--- src/rtl/phys_reg_bitmap_pkg.sv ---
// Shared CPU constants for the rename stage: physical/architectural register counts and index type.
// Pure declarations, no timing or flow-control behaviour.
package phys_reg_bitmap_pkg;

  localparam int PHYS_REGS = 64;
  localparam int ARCH_REGS = 32;

  typedef logic [$clog2(PHYS_REGS)-1:0] phys_idx_t;

endpackage

--- src/rtl/phys_reg_bitmap_decoder.sv ---
// Binary index to one-hot mask decoder with out-of-range detect (index >= WIDTH gives a zero mask).
// Purely combinational, zero latency, no backpressure.
module index_decoder_onehot #(
  parameter  int WIDTH = 64,
  localparam int IW    = $clog2(WIDTH)
) (
  input  logic             en,
  input  logic [IW-1:0]    idx,
  output logic [WIDTH-1:0] onehot,
  output logic             oor
);

  logic in_range;

  always_comb begin
    in_range = (32'(idx) < WIDTH);
    oor      = en & ~in_range;
    onehot   = (en && in_range) ? (WIDTH'(1) << idx) : '0;
  end

endmodule

--- src/rtl/phys_reg_bitmap.sv ---
// Physical register free bitmap: one allocate port, NSET release ports, free count, empty/full, sticky error.
// Single registered stage, outputs update the cycle after a request; no backpressure, requests always accepted.
module phys_reg_bitmap
  import phys_reg_bitmap_pkg::*;
#(
  parameter  int WIDTH    = PHYS_REGS,
  parameter  int NSET     = 2,
  parameter  int RESERVED = ARCH_REGS,
  localparam int IW       = $clog2(WIDTH),
  localparam int CW       = $clog2(WIDTH + 1)
) (
  input  logic               clk,
  input  logic               rst_n,
  input  logic               clr_valid,
  input  logic [IW-1:0]      clr_idx,
  input  logic [NSET-1:0]    set_valid,
  input  logic [NSET*IW-1:0] set_idx,
  output logic [WIDTH-1:0]   bitmap,
  output logic [CW-1:0]      free_count,
  output logic               empty,
  output logic               full,
  output logic               err
);

  // Architectural registers occupy the low entries out of reset.
  localparam logic [WIDTH-1:0] RST_MAP   = ~((WIDTH'(1) << RESERVED) - WIDTH'(1));
  localparam logic [CW-1:0]    RST_COUNT = CW'(WIDTH - RESERVED);
  localparam logic             RST_EMPTY = (RESERVED == WIDTH);
  localparam logic             RST_FULL  = (RESERVED == 0);

  logic [WIDTH-1:0] clr_mask;
  logic             clr_oor;
  logic [WIDTH-1:0] set_mask [NSET];
  logic [NSET-1:0]  set_oor;

  logic [WIDTH-1:0] set_any;
  logic             err_evt;

  logic [WIDTH-1:0] bitmap_d, bitmap_q;
  logic [CW-1:0]    count_d, count_q;
  logic             empty_d, empty_q;
  logic             full_d, full_q;
  logic             err_d, err_q;

  index_decoder_onehot #(.WIDTH(WIDTH)) u_clr_dec (
    .en     (clr_valid),
    .idx    (clr_idx),
    .onehot (clr_mask),
    .oor    (clr_oor)
  );

  for (genvar k = 0; k < NSET; k++) begin : g_set_dec
    index_decoder_onehot #(.WIDTH(WIDTH)) u_set_dec (
      .en     (set_valid[k]),
      .idx    (set_idx[k*IW +: IW]),
      .onehot (set_mask[k]),
      .oor    (set_oor[k])
    );
  end

  // All error checks look at the bitmap held this cycle, not the updated one.
  always_comb begin
    set_any = '0;
    err_evt = clr_oor | (|set_oor) | (|(clr_mask & ~bitmap_q));
    for (int k = 0; k < NSET; k++) begin
      set_any = set_any | set_mask[k];
      err_evt = err_evt | (|(set_mask[k] & bitmap_q));
      for (int j = 0; j < k; j++) begin
        err_evt = err_evt | (|(set_mask[j] & set_mask[k]));
      end
    end
    err_evt = err_evt | (|(clr_mask & set_any));

    bitmap_d = (bitmap_q & ~clr_mask) | set_any;

    count_d = '0;
    for (int i = 0; i < WIDTH; i++) begin
      count_d = count_d + CW'(bitmap_d[i]);
    end

    empty_d = (count_d == '0);
    full_d  = (count_d == CW'(WIDTH));
    err_d   = err_q | err_evt;
  end

  always_ff @(posedge clk or negedge rst_n) begin
    if (!rst_n) begin
      bitmap_q <= RST_MAP;
      count_q  <= RST_COUNT;
      empty_q  <= RST_EMPTY;
      full_q   <= RST_FULL;
      err_q    <= 1'b0;
    end else begin
      bitmap_q <= bitmap_d;
      count_q  <= count_d;
      empty_q  <= empty_d;
      full_q   <= full_d;
      err_q    <= err_d;
    end
  end

  assign bitmap     = bitmap_q;
  assign free_count = count_q;
  assign empty      = empty_q;
  assign full       = full_q;
  assign err        = err_q;

endmodule

--- config.mk ---
export PLATFORM = asap7
export DESIGN_NAME = phys_reg_bitmap
export DESIGN_NICKNAME = d
export VERILOG_FILES = /design/src/rtl/phys_reg_bitmap_pkg.sv /design/src/rtl/phys_reg_bitmap_decoder.sv /design/src/rtl/phys_reg_bitmap.sv
export SDC_FILE = /design/constraint.sdc
export NUM_CORES = 1
export LEC_CHECK = 0
export ABC_AREA = 1
export BUFFER_PORTS_ARGS = -buffer_cell BUFx2_ASAP7_75t_R
export CAP_MARGIN = 0
export CORE_MARGIN = 1.5
export CORE_UTILIZATION = 56
export CORNER = WC
export DETAILED_ROUTE_END_ITERATION = 6
export GPL_TIMING_DRIVEN = 0
export PLACE_DENSITY = 0.8
export SETUP_SLACK_MARGIN = 5.0
export SLEW_MARGIN = 20
export SYNTH_ARGS = -nofsm -noshare
export SYNTH_HDL_FRONTEND = slang
export SYNTH_SLANG_ARGS = --single-unit
--- constraint.sdc ---
# times in ps, capacitances in fF
create_clock -name clk -period 1500 [get_ports clk]
set_input_delay 150 -clock clk [delete_from_list [all_inputs] [get_ports clk]]
set_output_delay 150 -clock clk [all_outputs]
set_load 2 [all_outputs]
After elaboration in Yosys (flattened, before gate mapping)
Cells that the tools add are included.

Bits in registers: 74. Output and inout bits: 74.

Add/subtract/negate cells: 63. Eq/ne operators: 1. Shift-type cells: 3. Muxes and demuxes: 3. Bitwise gates (word level): 15. Reductions and logical operators: 6.

Operators with widths (number): adder 7 x 1 -> 7 bit (57); bitwise AND 64 bit (6); OR reduction 64 bit (5); 2-to-1 mux 64 bit (3); << shifter 1 x 6 -> 64 bit, first input constant (3); NOT 64 bit (2); OR 64 bit (2); adder 6 x 1 -> 7 bit (1); == test 7 bit, second input constant (1); zero test 7 bit (1); adder 5 x 1 -> 6 bit (1); adder 4 x 1 -> 5 bit (1); OR 1 bit (5); adder 3 x 1 -> 4 bit (1); adder 2 x 1 -> 3 bit (1); adder 1 x 1 -> 2 bit (1).

Logic depth before layout (Yosys ltp)
Gate-level depths: netlist of run 1.

Depth in word-level cells: 69. Mapped depth: 33. Gate-level depth less buffers: 32.

By module
From an unflattened synthesis of run 1, not the netlist that was laid out.

Cells, all modules: 1154. Area, all modules: 147.972 µm².

By module, submodules not included: phys_reg_bitmap (times used 1, cells an instance 788, area each 96.447 µm², sequential area each 27.673 µm²); index_decoder_onehot (times used 3, cells an instance 122, area each 17.175 µm², sequential area each 0.000 µm²).

Least setup slack after synthesis of run 1
OpenSTA, ideal clock, no wires.

Kind: in2reg. Start: input clr_idx[3]. End: register empty_q (netlist: empty). Library setup time: 35.0 ps. Arrival time: 1542.7 ps. Data required time: 1465.0 ps. Slack: -77.7 ps. Stages on the path: 31. Path buffers: 2. Cell sequence: BUFx6f > INVx2 > BUFx3 > AND3x1 > INVx1 > OA21x2 > OR3x1 > FAx1 > INVx1 > FAx1 > INVx1 > FAx1 > INVx1 > FAx1 > INVx1 > FAx1 > INVx1 > FAx1 > INVx1 > FAx1 > INVx1 > FAx1 > FAx1 > AO21x1 > INVx1 > OA21x2 > INVx1 > OAI21x1 > NAND2x1 > NAND2x1 > NOR2x2.

Cells in the longest elaborated chain, start to end: 69.

Ends and longest elaborated chain: start, declared (line phys_reg_bitmap.sv:15) `input logic [IW-1:0] clr_idx,`; << shifter 1 x 6 -> 64 bit (line phys_reg_bitmap_decoder.sv:18) `onehot = (en && in_range) ? (WIDTH'(1) << idx) : '0;`; 2-to-1 mux 64 bit (line phys_reg_bitmap_decoder.sv:18); NOT 64 bit (line phys_reg_bitmap.sv:74) `bitmap_d = (bitmap_q & ~clr_mask) | set_any;`; bitwise AND 64 bit (line phys_reg_bitmap.sv:74); OR 64 bit (line phys_reg_bitmap.sv:74); net bitmap_d[0] (line phys_reg_bitmap.sv:39) `logic [WIDTH-1:0] bitmap_d, bitmap_q;`; adder 1 x 1 -> 2 bit (line phys_reg_bitmap.sv:78) `count_d = count_d + CW'(bitmap_d[i]);`; adder 2 x 1 -> 3 bit (line phys_reg_bitmap.sv:78); adder 3 x 1 -> 4 bit (line phys_reg_bitmap.sv:78); adder 4 x 1 -> 5 bit (line phys_reg_bitmap.sv:78); adder 5 x 1 -> 6 bit (line phys_reg_bitmap.sv:78); adder 6 x 1 -> 7 bit (line phys_reg_bitmap.sv:78); adder 7 x 1 -> 7 bit (57 in series) (line phys_reg_bitmap.sv:78); zero test 7 bit (line phys_reg_bitmap.sv:81) `empty_d = (count_d == '0);`; net empty_d (line phys_reg_bitmap.sv:41) `logic empty_d, empty_q;`; end signal, assigned (line phys_reg_bitmap.sv:96) `empty_q <= empty_d;`; end, declared (line phys_reg_bitmap.sv:41).

The timed path passes the listed nets, and every way through them passes these cells.

Final worst setup path of run 1
Start: input set_idx[10]. End: register empty_q (netlist: empty).

Elaborated cells on any way between the ends: 68.

RTL lines: start, declared (line phys_reg_bitmap.sv:17) `input logic [NSET*IW-1:0] set_idx,`; << shifter 1 x 6 -> 64 bit (line phys_reg_bitmap_decoder.sv:18); 2-to-1 mux 64 bit (line phys_reg_bitmap_decoder.sv:18); OR 64 bit (line phys_reg_bitmap.sv:66) `set_any = set_any | set_mask[k];`; OR 64 bit (line phys_reg_bitmap.sv:74); net bitmap_d[43] (line phys_reg_bitmap.sv:39); adder 7 x 1 -> 7 bit (21 in series) (line phys_reg_bitmap.sv:78); zero test 7 bit (line phys_reg_bitmap.sv:81); net empty_d (line phys_reg_bitmap.sv:41).

The timed path passes the listed nets, and every way through them passes these cells.

==> metrics, run 1 <==
port bufs 82; gr usage total 16.1%; Worst Setup End Kind register; Worst Path Arrival 1570 ps; warnings from Yosys 1; total number of vias 14.2k; vias in the first global route 12.0k; Post-Place Cells 1657; pin count of the biggest net entering global routing 32; Tmin final 1502 ps; Synth cell types 37; drt pass-1 iters 5; commonest cells after routing, fill and taps aside NOR2x1 (255), INVx1 (205), BUFx2 (180); DP Area 179 um^2; violated checks negative setup slack; via/cell ratio 8.03; Cells after Synth 1377; die area 401 um^2; Finished Cell Area 198 um^2; Non-Filler Instances 1771; Area Overhead vs Synth 22.2%; share of cells above drive strength 1 27.9%; WP data required 1569 ps; Post-Route Skew 9.42 ps; FMAX 666 MHz; worst hold path type in -> async; slew of the pin with the lowest slew margin 163 ps; type of origin of the critical path input pin; status complete, but fails checks; Worst slew margin 49.2%; H-tree depth 3; DP HPWL 4620 um; Initial Util 57.1%; ANT cells 0; synthesized area 162 um^2; CP max stage cell FAx1; Clock Sinks 73; root buffer cell BUFx4; Post-CTS Hold Buffers 0; clk buf depth 2; row count 62; Remaining Overflow, GRT 0; syn_area_per_cell 0.118 um^2; final wirelength 5710 um; routed length per instance 3.22 um; final count of negative-setup-slack endpoints 1; MaxCap Viol Count 0; global-route wire length before repair 7670 um; Core Footprint 284 um^2; Die H 20.0 um; CP dominant cell by count FAx1; fin. max-slew vios 0; Hold Fails Final Rpt 0; Worst Slack Setup Final -1.56 ps; final worst path period share 100%; Final nets 1717; Post-Route Utilization 69.8%; CTS buffer count 9; GPL Wtd Cong 0.750; DRC 0; worst skew pair latency 102 ps; DRT iter0 DRCs 326; Antenna Nets Post-Route 0; die width 20.0 um; RSZ-0062 raised after global routing true; register area share after synthesis 17.1%; max incr delay on CP 109 ps; IO Pins 97; Synth Register Bits 73; CTS tree done; Critical Path Fanout Max 10; Setup CP Type in -> reg; commonest non-fill, non-tap cell in the layout NOR2x1; Clk pin slew, worst setup/hold paths 44 ps
-- kinds of logic after synthesis --
| kind of cell | Yosys count | share of synthesized area (%) |
|---|---|---|
| other cells | 1 | 0.0270 |
| fa+ha+maj | 52 | 6.55 |
| buf+inv | 303 | 10.6 |
| simple gates | 810 | 55.8 |
| xor+xnor | 13 | 1.30 |
| flops | 73 | 17.1 |
| compound gates | 125 | 8.67 |
-- sequential cells by signal, summed over array words and instances, names as in the netlist --
| register | count |
|---|---|
| empty | 1 |
| err | 1 |
| bitmap | 64 |
| free_count | 7 |
-- cell type report --
| class | instances | area [um^2] |
|---|---|---|
| Timing Repair Buffer | 184 | 14.7 |
| Sequential cell | 73 | 27.7 |
| Multi-Input combinational cell | 1000 | 126 |
| Fill cell | 1384 | 85.8 |
| Inverter | 236 | 11.4 |
| Clock buffer | 12 | 1.50 |
| Clock inverter | 4 | 0.583 |
| Buffer | 65 | 9.84 |
| Tap cell | 124 | 3.62 |
| Tie cell | 73 | 3.19 |
-- worst paths after layout --
| path | start | to | slack (ps) | depth (start not counted) |
|---|---|---|---|---|
| worst max-delay path | set_idx[10] | empty$_DFF_PN0_ | -2 | 33 |
| worst min-delay path | rst_n | bitmap[6]$_DFF_PN0_ | 44 | 1 |
| worst max register to register | bitmap[41]$_DFF_PN1_ | empty$_DFF_PN0_ | 29 | 29 |
| worst min register to register | bitmap[43]$_DFF_PN1_ | bitmap[43]$_DFF_PN1_ | 122 | 1 |
| max in group asynchronous | rst_n | free_count[5]$_DFF_PN1_ | 1335 | 2 |
| min in group clk | bitmap[43]$_DFF_PN1_ | bitmap[43]$_DFF_PN1_ | 122 | 1 |
-- Yosys cell counts (all sizes together) --
library cell    n  share of area (%)
BUF            67                4.0
AO32            1              0.072
AND3           15               0.88
NAND2         187                 10
OR3            40                2.2
OAI21          23                1.7
AND4           22                1.4
OA21           40                2.5
TIEHI           1              0.027
NOR3          109                 11
AND2           22                1.2
AOI22          16                1.4
DFFASRHQN      73                 17
OAI22           3               0.27
XNOR2           3               0.30
NAND3         144                 14
NOR2          264                 14
AOI21          13               0.94
AO221           6               0.54
INV           236                6.6
FA             52                6.5
OR4             3               0.19
XOR2           10                1.0
AO21           23                1.2
OR2             4               0.22
-- through the flow --
stage                     setup TNS [ps]  setup WS, ps  hold slack (ps)
after global routing               -31.6         -31.6             39.7
after detailed placement           -1447          -311              121
after global placement             -1307          -296              120
final                              -1.56         -1.56             44.5
after CTS                              0          5.05             45.1
after floorplan                    -10.9         -10.9              106
-- timing repair --
| item | in CTS | in global routing |
|---|---|---|
| gates resized for setup | 71 | 89 |
| cloned | 0 | 1 |
| endpoints found under the setup margin | 7 | 4 |
| endpoints found under the hold margin | 0 | 0 |
| setup buffers | 26 | 73 |
| pin swaps | 36 | 63 |
-- per-layer routing --
metal	vias to the layer above	wire length, um	global-route usage, %
M1	4654	-	-
M2	7395	1450	33.3
M3	1787	2690	31.9
M4	349	1170	7.87
M5	28	360	5.62
M6	4	22	0
M7	-	11	0.265
-- critical path, delay by kind of cell --
kind	cells	cell delay, ps
AOI/OAI and AO/OA	5	166
adders and majority gates	9	677
buffers and inverters	13	394
and+or+nand+nor	6	168
Power of run 1 is left out: the tool's default activity adds up to more than one toggle a clock period on the data nets, which glitch-free logic cannot reach.
==> run 2: changes to the inputs <==
- CORE_MARGIN: 1.5 -> unset
==> run 2 against run 1 <==
  * The flow still finishes with violations (negative setup slack)
  * First-iteration DRC count increased by 33%
  * Worst setup slack got worse by 9.5 ps
  * Critical path depth decreased by 1
  * Count of clock-buffer cells in the layout increased by 1
==> metrics, run 2 (same netlist as run 1, synthesis figures left out) <==
status complete, but fails checks; violated checks negative setup slack; drt pass-1 iters 5 (unchanged); vias in the first global route 12.0k (-0.12%); die area 362 um^2 (-9.7%); r2r worst-path depth 28 (-3.4%); worst r2r src bitmap[41]$_DFF_PN1_; max reg flops 64 (unchanged); IO Pins 97 (unchanged); worst skew pair latency 97 ps (-5 ps); CP dominant cell by count FAx1; final wirelength 5610 um (-1.6%); routed length per instance 3.15 um (-2.3%); commonest non-fill, non-tap cell in the layout NOR2x1; global-route wire length before repair 7580 um (-1.1%); final worst path period share 101% (+0.64 points); root buffer cell BUFx4; CP max stage cell FAx1; H-tree depth 3 (unchanged); Worst Setup End Kind register; fin. max-slew vios 0 (unchanged); slew of the pin with the lowest slew margin 168 ps (+5.28 ps); Area Overhead vs Synth 22.4%; Final nets 1733 (+0.93%); Worst slew margin 47.5% (-1.7 points); DP HPWL 4590 um (-0.66%); DRT iter0 DRCs 434 (+33%); worst hold path type in -> async; total number of vias 14.2k (+0.063%); Hold Fails Final Rpt 0 (unchanged); gr usage total 18.0% (+1.9 points); MaxCap Viol Count 0 (unchanged); die width 19.0 um (-5.0%); share of cells above drive strength 1 28.2% (+0.32 points); Core Footprint 284 um^2 (unchanged); Worst Path Arrival 1579 ps (+9 ps); Initial Util 57.1% (unchanged); type of origin of the critical path input pin; CTS tree done; pin count of the biggest net entering global routing 31 (-3.1%); via/cell ratio 7.97 (-0.67%); Clock Sinks 73 (unchanged); max incr delay on CP 113 ps (+4 ps); Post-Route Utilization 69.9% (+0.11 points); WP data required 1568 ps (about the same); FMAX 662 MHz (-0.63%); Worst Slack Setup Final -11.1 ps (-9.54 ps); port bufs 82 (unchanged); Critical Path Fanout Max 10 (unchanged); CTS buffer count 9 (unchanged); DRC 0 (unchanged); Remaining Overflow, GRT 0 (unchanged); Hold WS 55.7 ps (+11.3 ps); Post-Route Skew 5.49 ps (-3.93 ps); Setup CP Type in -> reg; buffers and inverters on the worst path 13 (unchanged); Reg2Reg Setup Slack 20 ps (-10 ps); RSZ-0062 raised after global routing true; GPL Wtd Cong 0.730 (-2.6%); commonest cells after routing, fill and taps aside NOR2x1 (253), INVx1 (207), BUFx2 (193); row count 62 (unchanged); RR Endpoint empty$_DFF_PN0_; Clk pin slew, worst setup/hold paths 34 ps (-10 ps); cell family with most CP delay adder cells; Die H 19.0 um (-5.0%); final count of negative-setup-slack endpoints 1 (unchanged); Antenna Nets Post-Route 0 (unchanged); ANT cells 0 (unchanged); Tmin final 1511 ps (+9.54 ps); clk buf depth 2 (unchanged)
run 2: cell types whose count changed in the layout (fill, tap and decap cells not counted), sizes merged:
cell     delta
BUF        +17
INV         -3
CKINVDC     -1
run 2: metal layers:
metal | vias up | track usage [%] | wire (um) | share of wire [%]
M1 | 4683 | - | - | -
M2 | 7437 | 36.6 | 1400 | 25
M3 | 1719 | 35.3 | 2640 | 47
M4 | 354 | 9.64 | 1190 | 21
M5 | 31 | 6.92 | 359 | 6.4
M6 | 2 | 0 | 34 | 0.61
M7 | - | 0 | 0 | 0
run 2: what timing repair did:
item	4_1_cts	5_1_grt
hold endpoints to repair	0	0
pin swaps	23	72
setup buffers	19	98
hold buffers	0	0
endpoints found under the setup margin	7	4
gates resized for setup	61	107
run 2: per-stage QoR:
stage	setup WS, ps	cell area, um^2	std cells	TNS, ps
2_1_floorplan	-10.9	168	1449	-10.9
3_3_place_gp	-283	178	1655	-1205
3_5_place_dp	-293	179	1657	-1268
4_1_cts	5.04	184	1688	0
5_1_grt	-45.8	198	1784	-45.8
6_report	-11.1	198	1784	-11.1
run 2: worst max-delay path by stage:
stage | start | end | slack (ps) | depth (start not counted)
3_5_place_dp | clr_idx[5] | empty$_DFF_PN0_ | -293 | 33
6_report | set_idx[11] | empty$_DFF_PN0_ | -11 | 32
4_1_cts | set_idx[8] | empty$_DFF_PN0_ | 5 | 30
5_1_grt | clr_idx[2] | empty$_DFF_PN0_ | -46 | 31
2_1_floorplan | clr_idx[0] | empty$_DFF_PN0_ | -11 | 32
3_3_place_gp | clr_idx[5] | empty$_DFF_PN0_ | -283 | 33
run 2: final cells by class:
class	instances	area, um^2
timing repair buffer	201	16.0
sequential	73	27.7
multi-input combinational	1000	125
buffer	64	9.93
fill	1413	85.5
tie	73	3.19
tap	124	3.62
inverter	236	11.5
clock buffer	13	1.52
run 2: worst reg2reg max path, delay by kind of cell, from the launching register on:
kind | cells | stage delay (ps)
fa+ha+maj | 9 | 693
compound gates | 5 | 193
flops | 1 | 114
simple gates | 3 | 59
xor+xnor | 1 | 43
buf+inv | 10 | 351
Power of run 2 is left out for the same reason.
==> run 3: changes to the inputs <==
- SETUP_SLACK_MARGIN: 5.0 -> unset
==> run 3 against run 2 <==
  * The flow still finishes with violations (negative setup slack)
  * Fmax fell by 0.17%
  * Count of clock-buffer cells in the layout did not move
  * Sequential share of layout area fell by 0.29 points
  * Final area rose by 2.1%
  * Critical endpoint unchanged
==> metrics, run 3 (same netlist as run 1, synthesis figures left out) <==
pin count of the biggest net entering global routing 31 (unchanged); M2 Track Usage GR 36.7% (+0.076 points); Worst slew margin 47.5% (about the same); CP dominant cell by count FAx1; row count 62 (unchanged); Non-Filler Instances 1810 (+1.5%); r2r worst-path depth 28 (unchanged); fin. max-slew vios 0 (unchanged); Initial Util 57.1% (unchanged); clk buf depth 2 (unchanged); via/cell ratio 7.99 (+0.18%); WP data required 1567 ps (about the same); gr usage total 17.9% (-0.046 points); Remaining Overflow, GRT 0 (unchanged); busiest grt layer M2; Clock Sinks 73 (unchanged); DP HPWL 4590 um (unchanged); worst r2r src bitmap[41]$_DFF_PN1_; root buffer cell BUFx4; ANT cells 0 (unchanged); routed length per instance 3.15 um (+0.16%); Antenna Nets Post-Route 0 (unchanged); RSZ-0062 raised after global routing true; GPL Wtd Cong 0.730 (unchanged); post-placement worst setup slack -293 ps (unchanged); Worst Path Arrival 1581 ps (+2 ps); Fillers 1377 (-2.5%); DRC 0 (unchanged); final count of negative-setup-slack endpoints 1 (unchanged); Reg2Reg Setup Slack 14 ps (-6 ps); max reg flops 64 (unchanged); max incr delay on CP 125 ps (+12 ps); status complete, but fails checks; H-tree depth 3 (unchanged); vias in the first global route 12.0k (-0.16%); worst hold path type in -> async; Hold Fails Final Rpt 0 (unchanged); Tmin final 1514 ps (+2.54 ps); Post-Route Utilization 71.4% (+1.5 points); Post-Place Cells 1657 (unchanged); Setup CP Type in -> reg; MaxCap Viol Count 0 (unchanged); CTS tree done; total number of vias 14.5k (+1.6%); share of cells above drive strength 1 29.7% (+1.5 points); Clk pin slew, worst setup/hold paths 33 ps (about the same); Post-Route Setup TNS -13.6 ps (-2.54 ps); type of origin of the critical path input pin; Post-Route Skew 6.58 ps (+1.09 ps); commonest non-fill, non-tap cell in the layout NOR2x1; slew of the pin with the lowest slew margin 168 ps (-0.00458 ps); final worst path period share 101% (+0.17 points); violated checks negative setup slack; global-route wire length before repair 7560 um (-0.25%); die width 19.0 um (unchanged); die area 362 um^2 (unchanged); Area Overhead vs Synth 25.0%; final wirelength 5700 um (+1.6%); IO Pins 97 (unchanged); Final nets 1759 (+1.5%); CTS buffer count 9 (unchanged); global routing usage on M4 9.44% (-0.20 points); grt M3 use 35.4% (+0.15 points); Critical Path Fanout Max 10 (unchanged); worst skew pair latency 98 ps (about the same); RR Endpoint empty$_DFF_PN0_; commonest cells after routing, fill and taps aside NOR2x1 (254), BUFx2 (211), INVx1 (204); Worst Setup End Kind register; Die H 19.0 um (unchanged); Core Footprint 284 um^2 (unchanged); DRT iter0 DRCs 384 (-12%); FMAX 661 MHz (-0.17%); CP max stage cell FAx1; port bufs 82 (unchanged); Worst Slack Setup Final -13.6 ps (-2.54 ps); drt pass-1 iters 4 (-1)
[run 3: cell types whose count changed in the layout (fill, tap and decap cells not counted), sizes merged]
cell | previous run | this run
BUF | 278 | 304
[run 3: area by class of cell]
type | count | area (um^2) | share of cell area [%]
multi-input combinational | 1000 | 126 | 62.2
clock buffer | 13 | 1.52 | 0.748
inverter | 236 | 11.6 | 5.73
tie | 73 | 3.19 | 1.58
timing repair buffer | 227 | 18.2 | 8.96
buffer | 64 | 10.9 | 5.38
sequential | 73 | 27.7 | 13.7
tap | 124 | 3.62 | 1.78
[run 3: worst max path at each step]
stage	start	endpoint	slack, ps	depth (start not counted)
after floorplan	clr_idx[0]	empty$_DFF_PN0_	-11	32
after global placement	clr_idx[5]	empty$_DFF_PN0_	-283	33
after detailed placement	clr_idx[5]	empty$_DFF_PN0_	-293	33
after CTS	set_idx[11]	empty$_DFF_PN0_	0.1	32
after global routing	set_idx[4]	empty$_DFF_PN0_	-43	31
final	set_idx[4]	empty$_DFF_PN0_	-14	31
[run 3: through the flow]
stage	instance area, um^2	hold WS (ps)
3_5_place_dp	179	122
3_3_place_gp	178	120
5_1_grt	203	55.3
4_1_cts	184	57.2
6_report	203	56.9
2_1_floorplan	168	106
[run 3: critical path: cells and delay by family]
kind / cells / cell delay (ps)
buf+inv: 12 / 425
xor+xnor: 1 / 43
simple gates: 5 / 138
fa+ha+maj: 9 / 696
compound gates: 4 / 119
[run 3: timing repair]
action	in CTS	in global routing
hold buffers	0	0
pin swaps	21	75
setup endpoints to repair	7	4
resized for setup	50	151
setup buffers	17	124
gates cloned	0	2
[run 3: routing by layer]
layer	part of all wire (%)	vias up	wire length (um)
M1	-	4729	-
M2	25	7552	1450
M3	48	1769	2720
M4	21	362	1170
M5	5.7	46	324
M6	0.51	2	29
M7	0.11	-	6
Power of run 3 is left out for the same reason.
